==> config.mk <==
export PLATFORM = ihp-sg13g2
export DESIGN_NAME = csa_pipe_addsub
export DESIGN_NICKNAME = d
export VERILOG_FILES = /design/src/rtl/csa_pipe_addsub.sv
export SDC_FILE = /design/constraint.sdc
export NUM_CORES = 1
export LEC_CHECK = 0
export BUFFER_PORTS_ARGS = -buffer_cell sg13g2_buf_2
export CAP_MARGIN = 30
export CORE_ASPECT_RATIO = 0.5
export CORE_MARGIN = 24
export CORE_UTILIZATION = 30
export CTS_CLUSTER_DIAMETER = 40
export CTS_CLUSTER_SIZE = 7
export DETAILED_ROUTE_END_ITERATION = 16
export SYNTH_ARGS = -nofsm -noshare
export SYNTH_HDL_FRONTEND = slang
export SYNTH_SLANG_ARGS = --single-unit
==> constraint.sdc <==
create_clock -name clk -period 1.5 [get_ports clk]
set_clock_uncertainty 0.15 [all_clocks]
set_input_delay 0.225 -clock clk [delete_from_list [all_inputs] [get_ports clk]]
set_output_delay 0.225 -clock clk [all_outputs]
set_load 0.01 [all_outputs]
==> src/rtl/csa_pipe_addsub.sv <==
// csa_pipe_addsub: two-stage pipelined carry-select adder/subtractor with valid/ready on both sides.
// Optional SATURATE_EN clamps the result to the signed limits on overflow.
module csa_pipe_addsub #(
    parameter int WIDTH = 16,
    parameter int BLOCK = 4
) (
    input  logic             clk,
    input  logic             rst_n,
    input  logic             in_valid,
    output logic             in_ready,
    input  logic [WIDTH-1:0] a,
    input  logic [WIDTH-1:0] b,
    input  logic             cin,
    input  logic             sub,
    output logic             out_valid,
    input  logic             out_ready,
    output logic [WIDTH-1:0] sum,
    output logic             cout,
    output logic             ovf,
    output logic             zero
);
    localparam int N = WIDTH / BLOCK;
    logic [WIDTH-1:0] w_b_eff, w_s0, w_s1, w_sum, w_res;
    logic [N-1:0]     w_co0, w_co1;
    logic             w_c_eff, w_carry, w_ovf, w_adv, w_acc;
    logic [WIDTH-1:0] r_s0, r_s1, r_sum;
    logic [N-1:0]     r_co0, r_co1;
    logic             r_c_eff, r_a_msb, r_b_msb, r_s1_valid, r_s2_valid, r_cout, r_ovf, r_zero;
    assign w_b_eff  = b ^ {WIDTH{sub}};
    assign w_c_eff  = sub | cin;
    assign w_adv    = r_s1_valid && (!r_s2_valid || out_ready);
    assign in_ready = !r_s1_valid || w_adv;
    assign w_acc    = in_valid && in_ready;
    // Each block speculatively computes both carry-in outcomes in stage 1.
    for (genvar k = 0; k < N; k++) begin : g_blk
        assign {w_co0[k], w_s0[k*BLOCK +: BLOCK]} =
            {1'b0, a[k*BLOCK +: BLOCK]} + {1'b0, w_b_eff[k*BLOCK +: BLOCK]};
        assign {w_co1[k], w_s1[k*BLOCK +: BLOCK]} =
            {1'b0, a[k*BLOCK +: BLOCK]} + {1'b0, w_b_eff[k*BLOCK +: BLOCK]} + (BLOCK+1)'(1);
    end
    always_comb begin
        w_sum   = '0;
        w_carry = r_c_eff;
        for (int k = 0; k < N; k++) begin
            w_sum[k*BLOCK +: BLOCK] = w_carry ? r_s1[k*BLOCK +: BLOCK] : r_s0[k*BLOCK +: BLOCK];
            w_carry = w_carry ? r_co1[k] : r_co0[k];
        end
    end
    assign w_ovf = (r_a_msb == r_b_msb) && (w_sum[WIDTH-1] != r_a_msb);
`ifdef SATURATE_EN
    assign w_res = w_ovf ? {r_a_msb, {(WIDTH-1){!r_a_msb}}} : w_sum;
`else
    assign w_res = w_sum;
`endif
    always_ff @(posedge clk or negedge rst_n) begin
        if (!rst_n) begin
            r_s1_valid <= 1'b0;
            r_s0       <= '0;
            r_s1       <= '0;
            r_co0      <= '0;
            r_co1      <= '0;
            r_c_eff    <= 1'b0;
            r_a_msb    <= 1'b0;
            r_b_msb    <= 1'b0;
        end else if (w_acc) begin
            r_s1_valid <= 1'b1;
            r_s0       <= w_s0;
            r_s1       <= w_s1;
            r_co0      <= w_co0;
            r_co1      <= w_co1;
            r_c_eff    <= w_c_eff;
            r_a_msb    <= a[WIDTH-1];
            r_b_msb    <= w_b_eff[WIDTH-1];
        end else if (w_adv) begin
            r_s1_valid <= 1'b0;
        end
    end
    always_ff @(posedge clk or negedge rst_n) begin
        if (!rst_n) begin
            r_s2_valid <= 1'b0;
            r_sum      <= '0;
            r_cout     <= 1'b0;
            r_ovf      <= 1'b0;
            r_zero     <= 1'b0;
        end else if (w_adv) begin
            r_s2_valid <= 1'b1;
            r_sum      <= w_res;
            r_cout     <= w_carry;
            r_ovf      <= w_ovf;
            r_zero     <= (w_res == '0);
        end else if (r_s2_valid && out_ready) begin
            r_s2_valid <= 1'b0;
        end
    end
    assign out_valid = r_s2_valid;
    assign sum       = r_sum;
    assign cout      = r_cout;
    assign ovf       = r_ovf;
    assign zero      = r_zero;
endmodule
==> results of run 1 <==
## state kept, by name, summed over array words and instances (netlist names)
name	count
r_s1_valid	1
sum	16
ovf	1
r_co1	4
out_valid	1
r_b_msb	1
r_c_eff	1
zero	1
r_a_msb	1
cout	1
r_s0	16
r_co0	4
r_s1	16
## how the worst min path moves through the flow
| stage | start | end | cells after the start | slack (ns) |
|---|---|---|---|---|
| 5_1_grt | rst_n | sum[0] | 1 | 0.02 |
| 3_5_place_dp | sum[0] | sum[0] | 2 | 0.13 |
| 2_1_floorplan | r_s0[6] | r_s0[6] | 2 | 0.11 |
| 3_3_place_gp | sum[3] | sum[3] | 2 | 0.12 |
| 4_1_cts | cin | r_c_eff | 3 | 0.002 |
| 6_report | cin | r_c_eff | 3 | 0.005 |
## layer usage
layer   part of all wire  up-vias  wire [um]
Metal4             0.011        0        172
Metal3              0.43       28       6609
Metal2              0.55     1682       8421
Metal5                 0        -          0
Metal1                 -     2121          -
## logic make-up after synthesis
logic type	synth area share
multiplexers	0.09543
XOR/XNOR	0.08359
AND/OR/NAND/NOR	0.1978
flip-flops	0.4012
AO/OA/AOI/OAI	0.1606
buffers and inverters	0.06130
## timing repair
action,CTS,global route
setup endpoints to repair,3,18
setup buffers,0,6
hold buffers,2,0
cloned,0,0
hold endpoints to repair,2,0
resized for setup,2,10
## cell type report
cell class / count / area [um^2] / share of cell area
Sequential cell: 64 / 3135 / 0.3230
Clock buffer: 17 / 749.3 / 0.07720
Multi-Input combinational cell: 389 / 4235 / 0.4363
Timing Repair Buffer: 172 / 1490 / 0.1535
Inverter: 18 / 97.98 / 0.01009
## placed cells by master, fill, tap and decap left out, types with 6 or more instances in the layout
| master | count |
|---|---|
| xnor2_1 | 33 |
| a221oi_1 | 7 |
| a21oi_1 | 31 |
| a22oi_1 | 13 |
| inv_1 | 18 |
| nor3_1 | 15 |
| dfrbpq_1 | 64 |
| nor4_1 | 7 |
| buf_1 | 91 |
| a21o_1 | 9 |
| nor2_1 | 34 |
| nand3b_1 | 9 |
| nand3_1 | 6 |
| mux2_1 | 38 |
| o21ai_1 | 68 |
| nand2b_1 | 19 |
| nor2b_1 | 7 |
| nand2_1 | 45 |
| and2_1 | 12 |
| buf_16 | 16 |
| buf_2 | 71 |
| xor2_1 | 12 |
## metrics by stage
| step | cell area, um^2 | total power [uW] | utilization | setup TNS, ns | hold WS (ns) |
|---|---|---|---|---|---|
| after detailed placement | 8829 | 4400 | 0.3532 | -0.8434 | 0.1255 |
| after CTS | 9615 | 6584 | 0.3847 | 0 | 0.002372 |
| final | 9707 | 6568 | 0.3884 | 0 | 0.005234 |
| after global placement | 8829 | 4371 | 0.3532 | -0.3280 | 0.1243 |
| after global routing | 9707 | 6862 | 0.3884 | -0.05086 | 0.01702 |
| after floorplan | 7833 | 3911 | - | -0.1548 | 0.1121 |
## critical path, cell delays in order (launching register included)
cell	delay, ns
dfrbpq_1	0.19
mux2_2	0.20
mux2_1	0.17
mux2_2	0.22
mux2_2	0.18
nor2_2	0.05
a22oi_1	0.07
o21ai_1	0.10
## report_power, final
| group | internal (uW) | total (uW) | switching (uW) |
|---|---|---|---|
| Clock | 1590 | 2160 | 571 |
| Sequential | 2890 | 3060 | 168 |
| Combinational | 686 | 1350 | 662 |
| Total | 5170 | 6570 | 1400 |
==> summary.txt, run 1 <==
Die
  – Rows: 29
  – Die boundary width: roughly 280 um
  – Number of primary I/O pins: 59
  – Tap cells: 0
  – Total die area: about 45000 um^2
  – Initial Utilization: 0.3127
  – Floorplan core area: 24990 um^2
  – Floorplan die height: ~160 um

Route
  – Total number of vias: 3831
  – Pre-Repair DR Iteration Count: 4
  – Vias per inst: between 5 and 6
  – Remaining design rule violation count: 0
  – Drt total wl: between 15000 and 20000 um
  – DRT iter0 DRCs: approximately 170
  – Routed wire length per instance: approximately 23 um
  – Post-DRT Antenna Nets: 0

Place
  – Cell Count Post-Placement: 635
  – Post-Place Setup Slack: -0.1686 ns
  – Input/output buffers: between 50 and 60
  – Final weighted congestion of routability-driven global placement: 0.4656
  – Detailed-placement wirelength estimate: between 10000 and 15000 um

Layout
  – Post-Layout Cell Count: between 600 and 700
  – Fillcell total: ~1600
  – Fraction of final layout cells sized beyond drive strength 1: 0.1591
  – Nets@finish: 700
  – # diodes: 0
  – Area grow syn2layout: 24.22%

Timing
  – RSZ-0062 raised after global routing: yes
  – Highest achievable clock rate: 0.6907 GHz
  – Number of max-fanout violations in the final report: 1
  – Post-route minimum period: between 1 and 1.5 ns
  – Hold Fails Final Rpt: 0
  – Normalized max-slew margin: 0.8972
  – Max-slew violation count: 0
  – Pin slew with the least headroom to its limit: roughly 0.26 ns
  – Post-route fraction of the period consumed by the critical path: 0.9652
  – Setup-violating endpoint count in the final report: 0
  – Minimum setup slack in the final design: approximately 0.052 ns

Yosys
  – Total number of yosys warnings: 1
  – Gate count of the mapped netlist: roughly 510
  – Share of synthesized area occupied by flip-flops and latches: 0.4012
  – Synth area leaders: dfrbpq_1, mux2_1, o21ai_1
  – Cell taking the most area after synthesis: dfrbpq_1
  – Average instance area after synthesis: between 15 and 20 um^2
  – Netlist Area Pre-Place: 7815 um^2
  – Synthesized netlist net count: ~550
  – Total of flip-flops plus latches after synthesis: 64
  – Count leader, synth: o21ai_1
  – Synth cell count leaders: o21ai_1, dfrbpq_1, nand2_1
  – Top flip-flop cell by instance count after synthesis: dfrbpq_1
  – Count of unique library cells instantiated by Yosys: 32
  – Top cell type's share of synthesized area: 0.4012

GRT
  – Most used routing layer: Metal2
  – Number of antenna violations at the first check in global routing: 0
  – Global-route wire length before repair: ~24000 um
  – Metal4 routing resource usage after global routing: 0
  – Global router's overall resource usage: 0.04509
  – GR Overflow Total: 0
  – Via count of the first global-routing pass: roughly 4000
  – Maximum number of pins on one net before global-route repair: 17
  – Routing usage on Metal3: 0.07211
  – GR Layer Usage Metal2: 0.1128

Clocking
  – Clock latency at the later pin of the worst-skew pair: 0.29 ns
  – Number of clock sinks: 64
  – CTS HTree Levels: 4
  – Number of CTS-inserted buffers: 17
  – Clock slew at reported path FFs: roughly 0.030 ns
  – Clock tree from TritonCTS: built
  – Clock Tree Buf Depth: 2
  – Clock root buffer: buf_8

Setup path
  – Sort of element at the start of the critical path: flop
  – Crit Path Class: flop to flop
  – CP Capture Type: flop
  – CP startpoint: r_c_eff
  – Data arrival, critical path: 1.45 ns
  – FF-to-FF Start: r_c_eff
  – Required time worst endpoint: around 1.5 ns
  – Worst R2R Path Depth: 7
  – FF-to-FF setup slack: ~0.052 ns
  – Termination of the worst setup path: ovf
  – Crit-path max FO: 5
  – End of the worst register-to-register path: ovf

Power
  – Leak: between 1 and 1.5 uW
  – Peak supply drop: around 5 mV
  – Total power per unit cell area: approximately 680 nW/um^2

Min path
  – Class of the most critical hold timing path: primary input to flop

Run status
  – Result of the run: finished with violations
  – Violations in the final reports: fanout limit

Run
  – Max_cap viols: 0
Power figures use the tool's default switching activity.
==> run 2, diff against run 1 <==
PLACE_DENSITY_LB_ADDON = 0.25   (was unset)
TNS_END_PERCENT = 50   (was unset)
==> run 2 against run 1 <==
Compared with the run above: cell area is 0.90% higher; non-clock buffer count is 16 higher; via count is 2.8% higher; highest routed layer unchanged; register-to-register slack better by 0.02 ns; core utilization is 0.35 points higher; worst setup slack better by 0.0053 ns; the run still ends with fanout limit unresolved; critical path depth stayed put; die area stayed put; global-route usage is 0.53 points higher.
==> summary.txt, run 2 (synthesis gave the netlist of run 1 again) <==
Layout
  – Fraction of final layout cells sized beyond drive strength 1: 0.1568
  – Most common cell after layout, fill and taps aside: buf_1
  – Nets@finish: 716
  – Non-Filler Cell Area, Final: 9794 um^2
  – # diodes: 0
  – Post-Layout Cell Count: approximately 680
  – Area grow syn2layout: 25.33%
  – Commonest cells after routing, fill and taps aside: buf_1, buf_2, o21ai_1

Place
  – Total placed instance area: between 8000 and 9000 um^2
  – Cell Count Post-Placement: ~650
  – Final weighted congestion of routability-driven global placement: 0.4700
  – Input/output buffers: 58
  – Detailed-placement wirelength estimate: approximately 14000 um

Route
  – Remaining design rule violation count: 0
  – Drt total wl: roughly 16000 um
  – Post-DRT Antenna Nets: 0
  – Routed wire length per instance: ~24 um
  – DRT iter0 DRCs: 142
  – Total number of vias: between 3000 and 4000
  – Vias per inst: 5.827
  – Pre-Repair DR Iteration Count: 4

Power
  – Peak supply drop: around 7.8 mV
  – Leak: 1.011 uW
  – Total power per unit cell area: between 600 and 700 nW/um^2

Clocking
  – Clock slew at reported path FFs: ~0.03 ns
  – Number of CTS-inserted buffers: 17
  – CTS HTree Levels: 4
  – Number of clock sinks: 64
  – Clock Tree Buf Depth: 2
  – Clock tree from TritonCTS: built
  – Clock root buffer: buf_8
  – Clock latency at the later pin of the worst-skew pair: roughly 0.29 ns

Timing
  – Pin slew with the least headroom to its limit: about 0.3 ns
  – Setup-violating endpoint count in the final report: 0
  – Post-route fraction of the period consumed by the critical path: 0.9617
  – RSZ-0062 raised after global routing: yes
  – Total Neg Setup Slack: 0 ns
  – Normalized max-slew margin: 0.8817
  – Number of max-fanout violations in the final report: 1
  – Highest achievable clock rate: 0.6932 GHz
  – Hold Fails Final Rpt: 0
  – Max-slew violation count: 0
  – Post-route minimum period: roughly 1.4 ns

Setup path
  – Sort of element at the start of the critical path: primary input
  – FF-to-FF Start: r_c_eff
  – Crit Path Class: primary input to flop
  – Crit-path max FO: 7
  – CP Capture Type: flop
  – Data arrival, critical path: roughly 1.5 ns
  – CP startpoint: out_ready
  – Required time worst endpoint: around 1.5 ns

Die
  – Rows: 29
  – Initial Utilization: 0.3127
  – Tap cells: 0
  – Floorplan core area: approximately 25000 um^2
  – Die boundary width: roughly 280 um
  – Number of primary I/O pins: 59
  – Floorplan die height: 162.1 um
  – Total die area: approximately 45000 um^2

Min path
  – Hold Startpoint: a[11]
  – Class of the most critical hold timing path: primary input to flop

GRT
  – Maximum number of pins on one net before global-route repair: 17
  – Number of antenna violations at the first check in global routing: 0
  – Global router's overall resource usage: 0.05042
  – GR Overflow Total: 0
  – Via count of the first global-routing pass: 4255
  – Global-route wire length before repair: between 20000 and 30000 um

Run status
  – Result of the run: finished with violations
  – Violations in the final reports: fanout limit

Run
  – Max_cap viols: 0
[run 2: cell count changes in the layout (fill, tap and decap cells not counted), moves of 2 or more]
| cell | previous run | this run |
|---|---|---|
| buf_2 | 71 | 78 |
| dlygate4sd3_1 | 2 | 4 |
| buf_4 | 4 | 0 |
| buf_1 | 91 | 103 |
[run 2: layout make-up]
class | count | area, um^2
repair buffers | 188 | 1591
clock buffers | 17 | 749.3
multi-input cells | 389 | 4218
inverters | 18 | 97.98
fillers | 1579 | 15200
flip-flops and latches | 64 | 3137
[run 2: power breakdown]
part           switching, uW  internal, uW
Clock                    590          1590
Sequential               181          2890
Combinational            656           681
[run 2: stage by stage]
step / utilization / total power, uW / hold WS, ns / setup WS (ns)
2_1_floorplan: - / 3911 / 0.1121 / -0.09264
3_3_place_gp: 0.3580 / 4419 / 0.1232 / -0.1118
3_5_place_dp: 0.3580 / 4433 / 0.1276 / -0.1279
4_1_cts: 0.3906 / 6637 / 0.03569 / 0.02643
5_1_grt: 0.3919 / 6916 / 0.05030 / -0.009884
6_report: 0.3919 / 6593 / 0.04237 / 0.05750
[run 2: timing repair]
item                                    CTS  global route
setup buffers                             0             1
gates resized for setup                   1             7
hold buffers                              4             0
pin swaps                                 0             1
hold endpoints to repair                  5             0
endpoints found under the setup margin    1             9
[run 2: metal layers]
metal	part of all wire	wire, um	vias up	track usage
Metal1	-	-	2145	-
Metal2	0.49	8132	1751	0.1127
Metal4	0.012	190	0	0
Metal5	0	0	-	0
Metal3	0.49	8111	43	0.09106
[run 2: worst paths after layout]
check,slack (ns),endpoint,cells past startpoint
worst max-delay path,0.06,r_co0[3],7
worst min-delay path,0.04,r_co1[2],3
worst max register to register,0.07,ovf,7
worst min register to register,0.13,r_s0[5],2
max in group asynchronous,0.39,r_s0[7],4
min in group asynchronous,0.35,sum[0],2
[run 2: critical path: stages]
cell,delay (ns)
dlygate4sd3_1,0.36
buf_2,0.08
nand3b_1,0.16
and2_1,0.16
buf_2,0.15
buf_1,0.17
mux2_1,0.16
==> run 3, diff against run 2 <==
CORE_MARGIN = unset   (was 24)
PLACE_DENSITY = 0.45   (was unset)
PLACE_DENSITY_LB_ADDON = unset   (was 0.25)
==> run 3 against run 2 <==
Compared with the run above: non-clock buffer count up 3; core utilization is 0.26 points higher; die area shrank 12%; power up 0.50%; the flow still finishes with violations (fanout limit); maximum frequency is 0.14% lower; sequential share of layout area shrank 0.15 points; combinational power about the same; cell area is 0.46% higher; clock power about the same; largest cell class unchanged; sequential power about the same; critical path depth did not move; via count down 1.9%.
==> summary.txt, run 3 (synthesis gave the netlist of run 1 again) <==
Run status
  – Result of the run: finished with violations
  – Violations in the final reports: fanout limit

GRT
  – GR Overflow Total: 0
  – Global-route wire length before repair: 25840 um
  – Via count of the first global-routing pass: ~4300
  – Number of antenna violations at the first check in global routing: 0
  – Global router's overall resource usage: 0.05638
  – Maximum number of pins on one net before global-route repair: 17

Setup path
  – CP bufs+invs: 0
  – Slowest Stage Delay on Critical Path: roughly 0.23 ns
  – Crit Path Class: flop to flop
  – Crit-path max FO: 6
  – Required time worst endpoint: 1.51 ns
  – Data arrival, critical path: around 1.5 ns
  – Crit path top cell by count: mux2_2
  – Sort of element at the start of the critical path: flop
  – Critical-path cell with the highest stage delay: mux2_2
  – Cell type group with the largest total delay on the critical path: multiplexers
  – Crit path cell chain: mux2_2 > mux2_1 > mux2_2 > mux2_2 > nor2_2 > a22oi_1 > o21ai_1
  – CP Capture Type: flop

Place
  – Detailed-placement wirelength estimate: between 10000 and 15000 um
  – Final weighted congestion of routability-driven global placement: about 0.48
  – Input/output buffers: between 50 and 60
  – Total placed instance area: between 8000 and 9000 um^2

Route
  – Detailed-routed wire length on Metal4: about 32 um
  – Routed wire length per instance: 23.97 um
  – Pre-Repair DR Iteration Count: 4
  – Drt total wl: around 16000 um
  – Uppermost metal layer occupied by signal nets: Metal4
  – Post-DRT Antenna Nets: 0
  – Remaining design rule violation count: 0
  – Metal2 Routed Length: approximately 7300 um
  – Total number of vias: approximately 3900
  – Sum of Metal3 wire segment lengths after detailed routing: between 8000 and 9000 um
  – DRT iter0 DRCs: 113
  – Vias per inst: around 5.7

Timing
  – Post-route fraction of the period consumed by the critical path: 0.9631
  – Number of max-fanout violations in the final report: 1
  – Post-route minimum period: ~1.4 ns
  – Final worst hold slack: about 0.013 ns
  – Setup-violating endpoint count in the final report: 0
  – RSZ-0062 raised after global routing: yes
  – Hold Fails Final Rpt: 0
  – Pin slew with the least headroom to its limit: 0.2719 ns
  – Normalized max-slew margin: 0.8916
  – Max-slew violation count: 0
  – Highest achievable clock rate: slightly below 0.7 GHz

Run
  – Max_cap viols: 0

Die
  – Tap cells: 0
  – Initial Utilization: 0.3133
  – Total die area: 39260 um^2
  – Die boundary width: between 200 and 300 um
  – Floorplan die height: between 100 and 150 um
  – Number of primary I/O pins: between 50 and 60
  – Rows: 29
  – Floorplan core area: about 25000 um^2

Layout
  – Area grow syn2layout: 25.91%
  – Nets@finish: 719
  – Fillcell total: 1594
  – # diodes: 0
  – Non-Filler Cell Area, Final: 9839 um^2
  – Commonest cells after routing, fill and taps aside: buf_1, buf_2, o21ai_1
  – Fraction of final layout cells sized beyond drive strength 1: 0.1620
  – Most common cell after layout, fill and taps aside: buf_1

Clocking
  – Number of clock sinks: 64
  – Number of CTS-inserted buffers: 17
  – Clock slew at reported path FFs: roughly 0.03 ns
  – Clock latency at the later pin of the worst-skew pair: 0.29 ns
  – Clock root buffer: buf_8
  – CTS HTree Levels: 4
  – Clock Tree Buf Depth: 2
  – Clock tree from TritonCTS: built

Min path
  – Class of the most critical hold timing path: primary input to flop

Power
  – Leak: 1.001 uW
  – Total power per unit cell area: roughly 670 nW/um^2
  – Peak supply drop: about 9 mV
## run 3: cell count changes in the layout (fill, tap and decap cells not counted), moves of 2 or more
cell | previous run | this run
buf_1 | 103 | 106
nor3_2 | 0 | 2
buf_4 | 0 | 5
buf_2 | 78 | 75
nor3_1 | 16 | 14
## run 3: timing repair
action,in CTS,in global routing
hold endpoints to repair,3,0
pin swaps,0,1
hold buffers,3,0
setup buffers,0,0
endpoints found under the setup margin,2,8
resized for setup,2,11
## run 3: power by group
part / switching, uW / internal (uW)
clock network: 606 / 1590
registers: 176 / 2890
logic: 656 / 705
total: 1440 / 5190
## run 3: area by class of cell
cell class | count | area [um^2] | area share
clock buffer | 17 | 749.3 | 0.07616
inverter | 18 | 97.98 | 0.009958
multi-input combinational | 389 | 4237 | 0.4306
sequential | 64 | 3137 | 0.3188
timing repair buffer | 191 | 1618 | 0.1645
## run 3: per-layer routing
metal / vias up / global-route usage
Metal3: 12 / 0.1142
Metal4: 0 / 0
Metal2: 1705 / 0.1098
Metal1: 2149 / -
Metal5: - / 0
## run 3: worst paths after layout
check,startpoint,to,slack (ns),cells past startpoint
max in group asynchronous,rst_n,r_s0[4],0.39,4
max reg2reg,r_c_eff,ovf,0.06,7
min,cin,r_c_eff,0.01,3
min reg2reg,sum[3],sum[3],0.13,2
max,r_c_eff,ovf,0.06,7
min in group asynchronous,rst_n,r_s0[0],0.36,2
## run 3: per-stage QoR
step | setup TNS (ns) | power [uW] | utilization | worst slack [ns] | std cells
floorplan | -0.1614 | 3911 | - | -0.09264 | 514
global placement | -1.781 | 4438 | 0.3602 | -0.1752 | 659
detailed placement | -2.306 | 4450 | 0.3602 | -0.1965 | 659
CTS | 0 | 6672 | 0.3926 | 0.01227 | 679
global route | -0.02636 | 6945 | 0.3945 | -0.02636 | 679
finish | 0 | 6626 | 0.3945 | 0.05541 | 679
## run 3: worst register-to-register path, delay by kind of cell (launching register included)
kind	cells	stage delay, ns
DFF	1	0.19
AOI/OAI and AO/OA	2	0.15
and+or+nand+nor	1	0.05
muxes	4	0.77
